### config.mk
export PLATFORM = asap7
export DESIGN_NAME = ysyx_25030093_mem_arbiter
export DESIGN_NICKNAME = d
export VERILOG_FILES = /design/src/rtl/ysyx_25030093_mem_arbiter.sv
export SDC_FILE = /design/constraint.sdc
export NUM_CORES = 1
export LEC_CHECK = 0
export BUFFER_PORTS_ARGS = -buffer_cell BUFx2_ASAP7_75t_R
export CAP_MARGIN = 15
export CELL_PAD_IN_SITES_DETAIL_PLACEMENT = 2
export CELL_PAD_IN_SITES_GLOBAL_PLACEMENT = 2
export CORE_AREA = 1.2 1.2 21.4 13.6
export CORNER = BC
export DETAILED_ROUTE_END_ITERATION = 8
export DIE_AREA = 0 0 22.6 14.8
export PLACE_DENSITY = 0.78
export SKIP_LAST_GASP = 1
export SLEW_MARGIN = 20
export SYNTH_ARGS = -nofsm -noshare
export SYNTH_HDL_FRONTEND = slang
export SYNTH_SLANG_ARGS = --single-unit
### constraint.sdc
# times in ps, capacitances in fF
create_clock -name clk -period 210 [get_ports clk]
set_clock_uncertainty 20 [all_clocks]
set_input_delay 10.5 -clock clk [delete_from_list [all_inputs] [get_ports clk]]
set_output_delay 10.5 -clock clk [all_outputs]
set_load 1 [all_outputs]
### src/rtl/ysyx_25030093_mem_arbiter.sv
// Two-master (IFU = m0, LSU = m1) to one-slave memory arbiter with round-robin
// tie-break and a single outstanding transaction.
module ysyx_25030093_mem_arbiter #(
  parameter int ADDR_W = 32,
  parameter int DATA_W = 32
) (
  input  logic                clk,
  input  logic                rst,

  input  logic                m0_req_valid,
  output logic                m0_req_ready,
  input  logic [ADDR_W-1:0]   m0_addr,
  input  logic                m0_wen,
  input  logic [DATA_W-1:0]   m0_wdata,
  input  logic [DATA_W/8-1:0] m0_wmask,
  output logic                m0_resp_valid,
  input  logic                m0_resp_ready,
  output logic [DATA_W-1:0]   m0_rdata,
  output logic                m0_resp_err,

  input  logic                m1_req_valid,
  output logic                m1_req_ready,
  input  logic [ADDR_W-1:0]   m1_addr,
  input  logic                m1_wen,
  input  logic [DATA_W-1:0]   m1_wdata,
  input  logic [DATA_W/8-1:0] m1_wmask,
  output logic                m1_resp_valid,
  input  logic                m1_resp_ready,
  output logic [DATA_W-1:0]   m1_rdata,
  output logic                m1_resp_err,

  output logic                s_req_valid,
  input  logic                s_req_ready,
  output logic [ADDR_W-1:0]   s_addr,
  output logic                s_wen,
  output logic [DATA_W-1:0]   s_wdata,
  output logic [DATA_W/8-1:0] s_wmask,
  input  logic                s_resp_valid,
  output logic                s_resp_ready,
  input  logic [DATA_W-1:0]   s_rdata,
  input  logic                s_resp_err
);

  localparam logic [1:0] IDLE = 2'd0;
  localparam logic [1:0] SEND = 2'd1;
  localparam logic [1:0] RESP = 2'd2;

  logic [1:0]          state;
  logic                grant;
  logic                last_grant;
  logic [ADDR_W-1:0]   addr_q;
  logic                wen_q;
  logic [DATA_W-1:0]   wdata_q;
  logic [DATA_W/8-1:0] wmask_q;

  logic any_req;
  logic winner;
  logic accept;
  logic in_resp;
  logic sel_resp_ready;

  // On a tie the master that did not win last time gets the port.
  assign any_req = m0_req_valid | m1_req_valid;
  assign winner  = (m0_req_valid & m1_req_valid) ? ~last_grant : m1_req_valid;
  assign accept  = (state == IDLE) & any_req;

  assign m0_req_ready = accept & ~winner;
  assign m1_req_ready = accept & winner;

  always_ff @(posedge clk) begin
    if (rst) begin
      state      <= IDLE;
      grant      <= 1'b0;
      last_grant <= 1'b1;
      addr_q     <= '0;
      wen_q      <= 1'b0;
      wdata_q    <= '0;
      wmask_q    <= '0;
    end else begin
      case (state)
        IDLE: begin
          if (any_req) begin
            grant      <= winner;
            last_grant <= winner;
            addr_q     <= winner ? m1_addr  : m0_addr;
            wen_q      <= winner ? m1_wen   : m0_wen;
            wdata_q    <= winner ? m1_wdata : m0_wdata;
            wmask_q    <= winner ? m1_wmask : m0_wmask;
            state      <= SEND;
          end
        end
        SEND: begin
          if (s_req_ready) state <= RESP;
        end
        RESP: begin
          if (s_resp_valid && s_resp_ready) state <= IDLE;
        end
        default: state <= IDLE;
      endcase
    end
  end

  assign s_req_valid = (state == SEND);
  assign s_addr      = addr_q;
  assign s_wen       = wen_q;
  assign s_wdata     = wdata_q;
  assign s_wmask     = wmask_q;

  // Response path is a passthrough steered to the granted master only.
  assign in_resp        = (state == RESP);
  assign sel_resp_ready = grant ? m1_resp_ready : m0_resp_ready;
  assign s_resp_ready   = in_resp & sel_resp_ready;

  assign m0_resp_valid = in_resp & ~grant & s_resp_valid;
  assign m0_rdata      = (in_resp & ~grant) ? s_rdata : '0;
  assign m0_resp_err   = in_resp & ~grant & s_resp_err;

  assign m1_resp_valid = in_resp & grant & s_resp_valid;
  assign m1_rdata      = (in_resp & grant) ? s_rdata : '0;
  assign m1_resp_err   = in_resp & grant & s_resp_err;

endmodule

==> impl_results.md, run 1 <==
* Arrival time at the worst endpoint at approximately 190 ps
* Setup repair after global routing missed its margin: yes
* Type of element capturing the critical path: primary output
* Syn. warnings at 1
* Clock latency reported for the late side of the worst-skew pair at between 40 and 50 ps
* Seq/Total Area, Yosys at 0.370
* Mean cell area of the mapped netlist at roughly 0.14 µm²
* Share of layout cells above drive strength 1 at 0.858
* Number of global-route vias before repair at 6492
* Req. time, crit path at 180 ps
* Number of nets in the synthesized netlist at about 600
* Vias per inst at about 6.3
* Estimated wirelength of the detail-placed design at between 1500 and 2000 µm
* Finished layout cell area at around 120 µm²
* Post-route minimum period at around 220 ps
* Main area contributors after synthesis: DFFHQNx1, AO222x2, AND2x4, AND2x2, INVx1
* Remaining DRCs at 0
* Antenna fix cells at 0
* Combined area of the multi-input logic cells at roughly 31 µm²
* Global-route wire length before repair at 3910 µm
* Number of I/O pins at between 300 and 400
* Post-CTS clock slew at the launch and capture registers of the worst setup and hold paths at between 15 and 20 ps
* Clock Tree Root: BUFx4
* H-Tree Depth at 3
* CTS buffer count at 9
* Static leakage at around 85 nW
* DRT iter0 DRCs at 127
* Number of rows in the core area at 45
* Relative area change from synthesis to final layout at 107%
* Async set-reset flop share out of synthesis at 0
* Total negative slack for setup checks at -469 ps
* PD cells at roughly 16000 nW/µm²
* Core Footprint at roughly 240 µm²
* ANT nets after route at 0
* Most instantiated flip-flop cell in the synthesis netlist: DFFHQNx1
* Number of pins with negative max-slew slack in the final report at 0
* Number of standard cells after synthesis at a little over 400
* Vias at 7574
* First-pass iteration count of the detailed router at 4
* Final std cells w/o fill at around 1.2k
* Clock sinks at 73
* Distinct cell type count of the synthesized netlist at 18
* Max Freq at 4.51 GHz
* Die Height at roughly 15 µm
* Count of final hold-check violations at 56
* Max-capacitance violation count at 0
* Hold WS at -4.29 ps
* Share of the clock period used by the worst path after layout at 1.06
* Cell area after technology mapping at roughly 58 µm²
* DIE WIDTH at 22.6 µm
* Type of the worst setup path: flip-flop to primary output
* Post-detailed-route wirelength per cell at 2.92 µm
* Worst slew pin tran at roughly 65 ps
* Clock buffer depth at 2
* Slew margin rel. at 0.797
* Filler cells at between 1.5k and 2k
* Maximum net fanout on the critical path at 9
* Outcome: finished, violations left
* Number of nets in the finished design at 1290
* Worst Setup Start Kind: flip-flop
* Input/output buffers at ~320
* Share of the synthesized area in the top cell type at 0.370
* Violated checks: hold timing, setup timing
* Synthesis-stage register bit count at 73
* Initial core utilization at 0.235
* Worst Hold Class: primary input to flip-flop
* Minimum setup slack in the final design at -11.7 ps
* Area occupied by registers at approximately 21 µm²
* Placer Congestion at ~0.55
* Peak supply drop at about 5.6 mV
* Post-DP Area at 81.6 µm²
* CTS tree: done
* Final core utilization at 0.488
* Remaining global-route overflow at 0
* Floorplan die area at ~330 µm²
* Pin count of the biggest net entering global routing at between 40 and 50
* Final-report setup violation count at 70
* Internal reg-to-reg setup slack at -0.6 ps
* Cell type with the highest aggregate area in the netlist: DFFHQNx1
* Total global-route track usage at 0.0968
* DRT Wirelength at about 3500 µm
* Placed cell count at between 700 and 800
[routing by layer]
metal / GRT usage / wire (µm) / up-vias
M6: 0 / 0 / 0
M7: 0 / 0 / -
M5: 0.0455 / 222 / 0
M3: 0.185 / 1790 / 534
M1: - / - / 2815
M2: 0.189 / 1180 / 4011
M4: 0.0557 / 328 / 214
[area by class of cell]
cell class                 count  share of cell area
clock buffer                  14              0.0226
clock inverter                 2             0.00147
inverter                      75              0.0277
multi-input combinational    226               0.263
sequential                    73               0.178
tap                           90              0.0220
timing repair buffer         726               0.484
[path summary, 6_finish.rpt]
kind | from | end | cells past startpoint
setup / recovery | state[0] | m0_rdata[0] | 5
hold reg to reg | s_wen | s_wen | 3
hold / removal | m1_addr[25] | s_addr[25] | 5
setup reg to reg | state[1] | s_wdata[20] | 7
[synthesized netlist by cell type, types with 2 or more instances]
cell and number:
AND2x2 81, INVx1 75, DFFHQNx1 73, AO222x2 69, AND2x4 59, BUFx2 20, BUFx6f 9, BUFx4f 6
AO21x1 4, AND3x1 3, AOI21x1 2, BUFx3 2, NAND2x1 2, OA211x2 2
[power by group]
group | switching, mW | internal (mW)
sequential | 0.0196 | 0.599
clock | 0.213 | 0.362
combinational | 0.305 | 0.470
[cell usage in the layout, fill, tap and decap left out, types with 3 or more instances in the layout]
cell type	n
AND2x4	90
BUFx4	9
BUFx24	3
AO222x2	69
BUFx6f	44
BUFx12f	7
AND2x2	50
BUFx2	655
INVx1	73
DFFHQNx1	73
AO21x1	4
BUFx3	18
[cells by family (layout without fill, tap and decap cells)]
kind of cell           Yosys count  after routing  share of synthesized area
AND/OR/NAND/NOR                148            148                      0.284
buffers and inverters          112            817                      0.120
AO/OA/AOI/OAI                   78             78                      0.226
flip-flops                      73             73                      0.370
[worst max-delay path, stage by stage (launching register included)]
cell,delay [ps]
DFFHQNx1,44
BUFx3,19
AND3x4,27
BUFx6f,18
AND2x2,16
BUFx2,14
[metrics by stage]
stage	power [mW]	setup WS [ps]
5_1_grt	2.02	-19.7
4_1_cts	1.83	-5.63
3_3_place_gp	1.16	11.3
6_report	1.97	-11.7
3_5_place_dp	1.17	9.99
2_1_floorplan	1.00	13.6
[registers in the layout, indices dropped and copies added (netlist names)]
signal	count
s_addr	32
s_wdata	32
s_wmask	4
state	2
grant	1
last_grant	1
s_wen	1
[what timing repair did]
item	4_1_cts	5_1_grt
endpoints found under the hold margin	73	71
setup buffers	8	7
hold buffers	167	202
pin swaps	8	24
gates resized for setup	64	74
setup endpoints to repair	70	128
cloned	8	3
Power figures use the tool's default switching activity.
==> inputs of run 2 (changes only) <==
--- a/config.mk
+++ b/config.mk
@@ -13,7 +13,8 @@
 export CORNER = BC
 export DETAILED_ROUTE_END_ITERATION = 8
 export DIE_AREA = 0 0 22.6 14.8
-export PLACE_DENSITY = 0.78
+export GPL_TIMING_DRIVEN = 0
+export PLACE_DENSITY_LB_ADDON = 0.1
 export SKIP_LAST_GASP = 1
 export SLEW_MARGIN = 20
 export SYNTH_ARGS = -nofsm -noshare
==> impl_results.md, run 2 (same netlist as run 1, synthesis figures left out) <==
* Slew margin rel. at 0.839 (+0.0423)
* Clock Tree Root: BUFx4
* DRT iter0 DRCs at 131 (+3.1%)
* CTS buffer count at 9 (unchanged)
* Global-route wire length before repair at 3890 µm (-0.41%)
* Proportion of power drawn by the clock network at 0.282 (-0.010)
* Vias per inst at 6.29 (+0.15%)
* Post-CTS clock slew at the launch and capture registers of the worst setup and hold paths at 19 ps (about the same)
* Outcome: finished, violations left
* M2 wire length at 1250 µm (+6.1%)
* Net Sw Power at 557 µW (+3.7%)
* Peak supply drop at 5.49 mV (-2.7%)
* Pin count of the biggest net entering global routing at 14 (-71%)
* Worst slew pin tran at 51.4 ps (-13.5 ps)
* M3 routed wirelength at 1780 µm (-0.34%)
* Initial core utilization at 0.235 (unchanged)
* Core Footprint at 245 µm² (unchanged)
* Share of layout cells above drive strength 1 at 0.861 (+0.00305)
* Clock latency reported for the late side of the worst-skew pair at 49 ps (about the same)
* Final-report setup violation count at 127 (+81%)
* Estimated wirelength of the detail-placed design at 1880 µm (+5.5%)
* Req. time, crit path at 238 ps (+58 ps)
* Finished layout cell area at 127 µm² (+6.4%)
* Type of element capturing the critical path: flip-flop
* Minimum setup slack in the final design at -9.10 ps (+2.57 ps)
* Sequential Power Share at 0.304 (-0.011)
* Count of final hold-check violations at 46 (-18%)
* H-Tree Depth at 3 (unchanged)
* PD cells at 16000 nW/µm² (-2.9%)
* DIE WIDTH at 22.6 µm (unchanged)
* Placer Congestion at 0.541 (-1.0%)
* Post-detailed-route wirelength per cell at 2.91 µm (-0.24%)
* First-pass iteration count of the detailed router at 4 (unchanged)
* Max Freq at 4.56 GHz (+1.2%)
* Vias at 7831 (+3.4%)
* Static leakage at 93.8 nW (+11%)
* Number of pins with negative max-slew slack in the final report at 0 (unchanged)
* Clock sinks at 73 (unchanged)
* Number of nets in the finished design at 1329 (+3.0%)
* Setup repair after global routing missed its margin: yes
* Most common library cell in the layout ignoring fill and taps: BUFx2
* Violated checks: hold timing, setup timing
* Routed wl M4 at 323 µm (-1.5%)
* DRT Wirelength at 3630 µm (+3.0%)
* Worst Hold Class: primary input to flip-flop
* CTS tree: done
* Type of the worst setup path: flip-flop to flip-flop
* Antenna fix cells at 0 (unchanged)
* Relative area change from synthesis to final layout at 120%
* ANT nets after route at 0 (unchanged)
* Total Power Consumption at 2.03 mW (+3.3%)
* Hold WS at -4.79 ps (-0.500 ps)
* Total global-route track usage at 0.0952 (-0.00159)
* Post-route minimum period at 219 ps (-2.57 ps)
* Maximum net fanout on the critical path at 10 (+1)
* Input/output buffers at 319 (unchanged)
* Post-DP Area at 83.5 µm² (+2.3%)
* Number of I/O pins at 320 (unchanged)
* Number of global-route vias before repair at 6768 (+4.3%)
* DP Worst Slack at 1.91 ps (-8.08 ps)
* Number of rows in the core area at 45 (unchanged)
* Final core utilization at 0.519 (+0.0311)
* Floorplan die area at 334 µm² (unchanged)
* Die Height at 14.8 µm (unchanged)
* Arrival time at the worst endpoint at 247 ps (+56 ps)
* Internal Pwr Total at 1.48 mW (+3.1%)
* Clock buffer depth at 2 (unchanged)
* Net switching fraction of the power at 0.274 (+0.00110)
* Combinational share of power at 0.413 (+0.020)
* Max-capacitance violation count at 0 (unchanged)
* Remaining DRCs at 0 (unchanged)
* Remaining global-route overflow at 0 (unchanged)
* Most frequent cells in the layout: BUFx2, AND2x4, BUFx6f
* Share of the clock period used by the worst path after layout at 1.04 (-0.0123)
* Worst Setup Start Kind: flip-flop
## run 2: cell types whose count changed in the layout (fill, tap and decap cells not counted), sizes merged
cell / previous run / this run
BUF: 740 / 777
AND3: 3 / 4
OAI21: 1 / 2
## run 2: metrics by stage
step / cells / TNS (ps)
floorplan: 411 / 0
global placement: 820 / 0
detailed placement: 820 / 0
CTS: 1030 / -1000
global route: 1245 / -1455
finish: 1245 / -652
## run 2: final timing paths
kind	start	to	slack (ps)	depth (start not counted)
setup / recovery	state[1]	s_addr[29]	-9	7
setup reg to reg	state[1]	s_addr[29]	-9	7
hold reg to reg	s_addr[14]	s_addr[14]	41	3
hold / removal	m1_addr[12]	s_addr[12]	-5	5
## run 2: critical path: stages (launching register included)
cell and delay, ps:
DFFHQNx1 43, BUFx3 17, AND2x4 14, OA211x2 33
BUFx12f 18, BUFx6f 17, AO222x2 33, AND2x4 14
## run 2: power by group through the flow
stage          registers [mW]  logic [mW]  clock network [mW]
2_1_floorplan           0.633       0.369                   0
3_3_place_gp            0.635       0.555                   0
3_5_place_dp            0.635       0.558                   0
4_1_cts                 0.616       0.680               0.578
5_1_grt                 0.620       0.868               0.598
6_report                0.619       0.840               0.574
## run 2: routing by layer
layer | part of all wire | track usage | vias up
M4 | 0.089 | 0.0520 | 243
M6 | 0 | 0 | 0
M2 | 0.35 | 0.187 | 4139
M1 | - | - | 2897
M3 | 0.49 | 0.184 | 552
M7 | 0 | 0 | -
M5 | 0.073 | 0.0442 | 0
## run 2: final cells by class
class	instances	area (µm²)
clock inverters	2	0.175
flip-flops and latches	73	21.3
multi-input cells	228	33.0
inverters	75	3.30
well taps	90	2.62
fillers	1818	118
clock buffers	14	2.70
repair buffers	728	59.0
plain buffers	35	4.86
## run 2: repair_timing
action / CTS / global route
resized for setup: 123 / 142
cloned: 9 / 6
setup buffers: 12 / 3
endpoints found under the hold margin: 72 / 71
endpoints found under the setup margin: 70 / 135
hold buffers: 173 / 208
pin swaps: 11 / 46
==> inputs of run 3 (changes only) <==
--- a/config.mk
+++ b/config.mk
@@ -15,6 +15,7 @@
 export DIE_AREA = 0 0 22.6 14.8
 export GPL_TIMING_DRIVEN = 0
 export PLACE_DENSITY_LB_ADDON = 0.1
+export SETUP_SLACK_MARGIN = 15.0
 export SKIP_LAST_GASP = 1
 export SLEW_MARGIN = 20
 export SYNTH_ARGS = -nofsm -noshare
==> impl_results.md, run 3 (same netlist as run 1, synthesis figures left out) <==
* H-Tree Depth at 3 (unchanged)
* Total global-route track usage at 0.0957 (+0.000458)
* Req. time, crit path at 237 ps (about the same)
* Initial core utilization at 0.235 (unchanged)
* Remaining DRCs at 0 (unchanged)
* Relative area change from synthesis to final layout at 122%
* Number of I/O pins at 320 (unchanged)
* Max-capacitance violation count at 0 (unchanged)
* Worst Setup Start Kind: flip-flop
* Outcome: finished, violations left
* Most frequent cells in the layout: BUFx2, AND2x4, BUFx6f
* Hold WS at -4.58 ps (+0.214 ps)
* Clock sinks at 73 (unchanged)
* Estimated wirelength of the detail-placed design at 1880 µm (unchanged)
* Count of final hold-check violations at 43 (-6.5%)
* PD cells at 16000 nW/µm² (about the same)
* Share of layout cells above drive strength 1 at 0.864 (+0.00256)
* Violated checks: hold timing, setup timing
* DP Worst Slack at 1.91 ps (unchanged)
* CTS tree: done
* Maximum net fanout on the critical path at 10 (unchanged)
* Placer Congestion at 0.541 (unchanged)
* Post-detailed-route wirelength per cell at 2.82 µm (-3.2%)
* Clock latency reported for the late side of the worst-skew pair at 48 ps (about the same)
* Antenna fix cells at 0 (unchanged)
* Peak supply drop at 5.46 mV (-0.54%)
* Minimum setup slack in the final design at -9.87 ps (-0.772 ps)
* Clock buffer depth at 2 (unchanged)
* Number of pins with negative max-slew slack in the final report at 0 (unchanged)
* Type of element capturing the critical path: flip-flop
* Type of the worst setup path: flip-flop to flip-flop
* Floorplan die area at 334 µm² (unchanged)
* Static leakage at 94.8 nW (+1.0%)
* Die Height at 14.8 µm (unchanged)
* Filler cells at 1803 (-0.83%)
* DRT iter0 DRCs at 145 (+11%)
* Slew margin rel. at 0.812 (-0.0273)
* DIE WIDTH at 22.6 µm (unchanged)
* DRT Wirelength at 3530 µm (-2.7%)
* Worst Hold Class: primary input to flip-flop
* Core Footprint at 245 µm² (unchanged)
* Clock Tree Root: BUFx4
* Post-route minimum period at 220 ps (+0.772 ps)
* Vias at 7748 (-1.1%)
* Number of nets in the finished design at 1336 (+0.53%)
* Final core utilization at 0.523 (+0.00447)
* Most common library cell in the layout ignoring fill and taps: BUFx2
* Final std cells w/o fill at 1252 (+0.56%)
* Post-CTS clock slew at the launch and capture registers of the worst setup and hold paths at 20 ps (about the same)
* Worst slew pin tran at 60.1 ps (+8.75 ps)
* Final-report setup violation count at 138 (+8.7%)
* Arrival time at the worst endpoint at 246 ps (about the same)
* Setup repair after global routing missed its margin: yes
* Remaining global-route overflow at 0 (unchanged)
* Pin count of the biggest net entering global routing at 14 (unchanged)
* Input/output buffers at 319 (unchanged)
* Number of global-route vias before repair at 6784 (+0.24%)
* Max Freq at 4.55 GHz (-0.35%)
* Number of rows in the core area at 45 (unchanged)
* Vias per inst at 6.19 (-1.6%)
* Placed cell count at 820 (unchanged)
* Global-route wire length before repair at 3910 µm (+0.41%)
* Combined area of the multi-input logic cells at 32.8 µm² (-0.71%)
* Share of the clock period used by the worst path after layout at 1.05 (+0.00367)
* CTS buffer count at 9 (unchanged)
* ANT nets after route at 0 (unchanged)
* Area occupied by registers at 21.3 µm² (unchanged)
* First-pass iteration count of the detailed router at 3 (-1)
==> run 3: changes by cell type in the layout (fill, tap and decap cells not counted) <==
cell     before  now
AND2x2       27   30
AND2x4      113  110
BUFx4f        3    0
OAI21x1       2    1
BUFx3        17   25
NOR2x1        1    0
BUFx12f      10   14
NOR2x2        0    1
BUFx2       651  650
==> run 3: worst paths after layout <==
kind                                   start           to  slack, ps  depth (start not counted)
worst max-delay path                state[0]   s_wdata[1]        -10                          8
worst min-delay path            m1_wdata[25]  s_wdata[25]         -5                          5
worst max register to register      state[0]   s_wdata[1]        -10                          8
worst min register to register     s_addr[6]    s_addr[6]         41                          3
==> run 3: cell type report <==
class,count,area share
Sequential cell,73,0.166
Timing Repair Buffer,734,0.465
Tap cell,90,0.0205
Buffer,37,0.0440
Inverter,75,0.0257
Multi-Input combinational cell,227,0.256
Clock buffer,14,0.0211
Clock inverter,2,0.00137
==> run 3: what timing repair did <==
item,in CTS,in global routing
setup endpoints to repair,139,144
setup buffers,12,6
hold buffers,173,209
endpoints found under the hold margin,72,70
pin swaps,11,64
resized for setup,136,134
gates cloned,10,6
==> run 3: metrics by stage <==
stage	TNS [ps]	total power [mW]	area, µm²
floorplan	0	1.00	57.6
global placement	0	1.19	83.5
detailed placement	0	1.19	83.5
CTS	-1003	1.89	106
global route	-1840	2.10	128
finish	-787	2.05	128
==> run 3: critical path, stage by stage (launching register included) <==
cell      delay [ps]
DFFHQNx1          39
BUFx6f            17
AND2x4            14
OA211x2           26
BUFx6f            16
BUFx6f            17
BUFx12f           15
AO222x2           32
AND2x4            15
==> run 3: power by group <==
group	internal (mW)	leakage [nW]	switching, mW
combinational	0.534	80.3	0.325
sequential	0.600	11.8	0.0195
clock	0.361	2.64	0.211
==> run 3: layer usage <==
metal	global-route usage	up-vias	routed length [µm]
M1	-	2909	-
M2	0.188	4098	1230
M3	0.185	505	1740
M4	0.0520	236	324
M5	0.0442	0	237
M6	0	0	0
M7	0	-	0
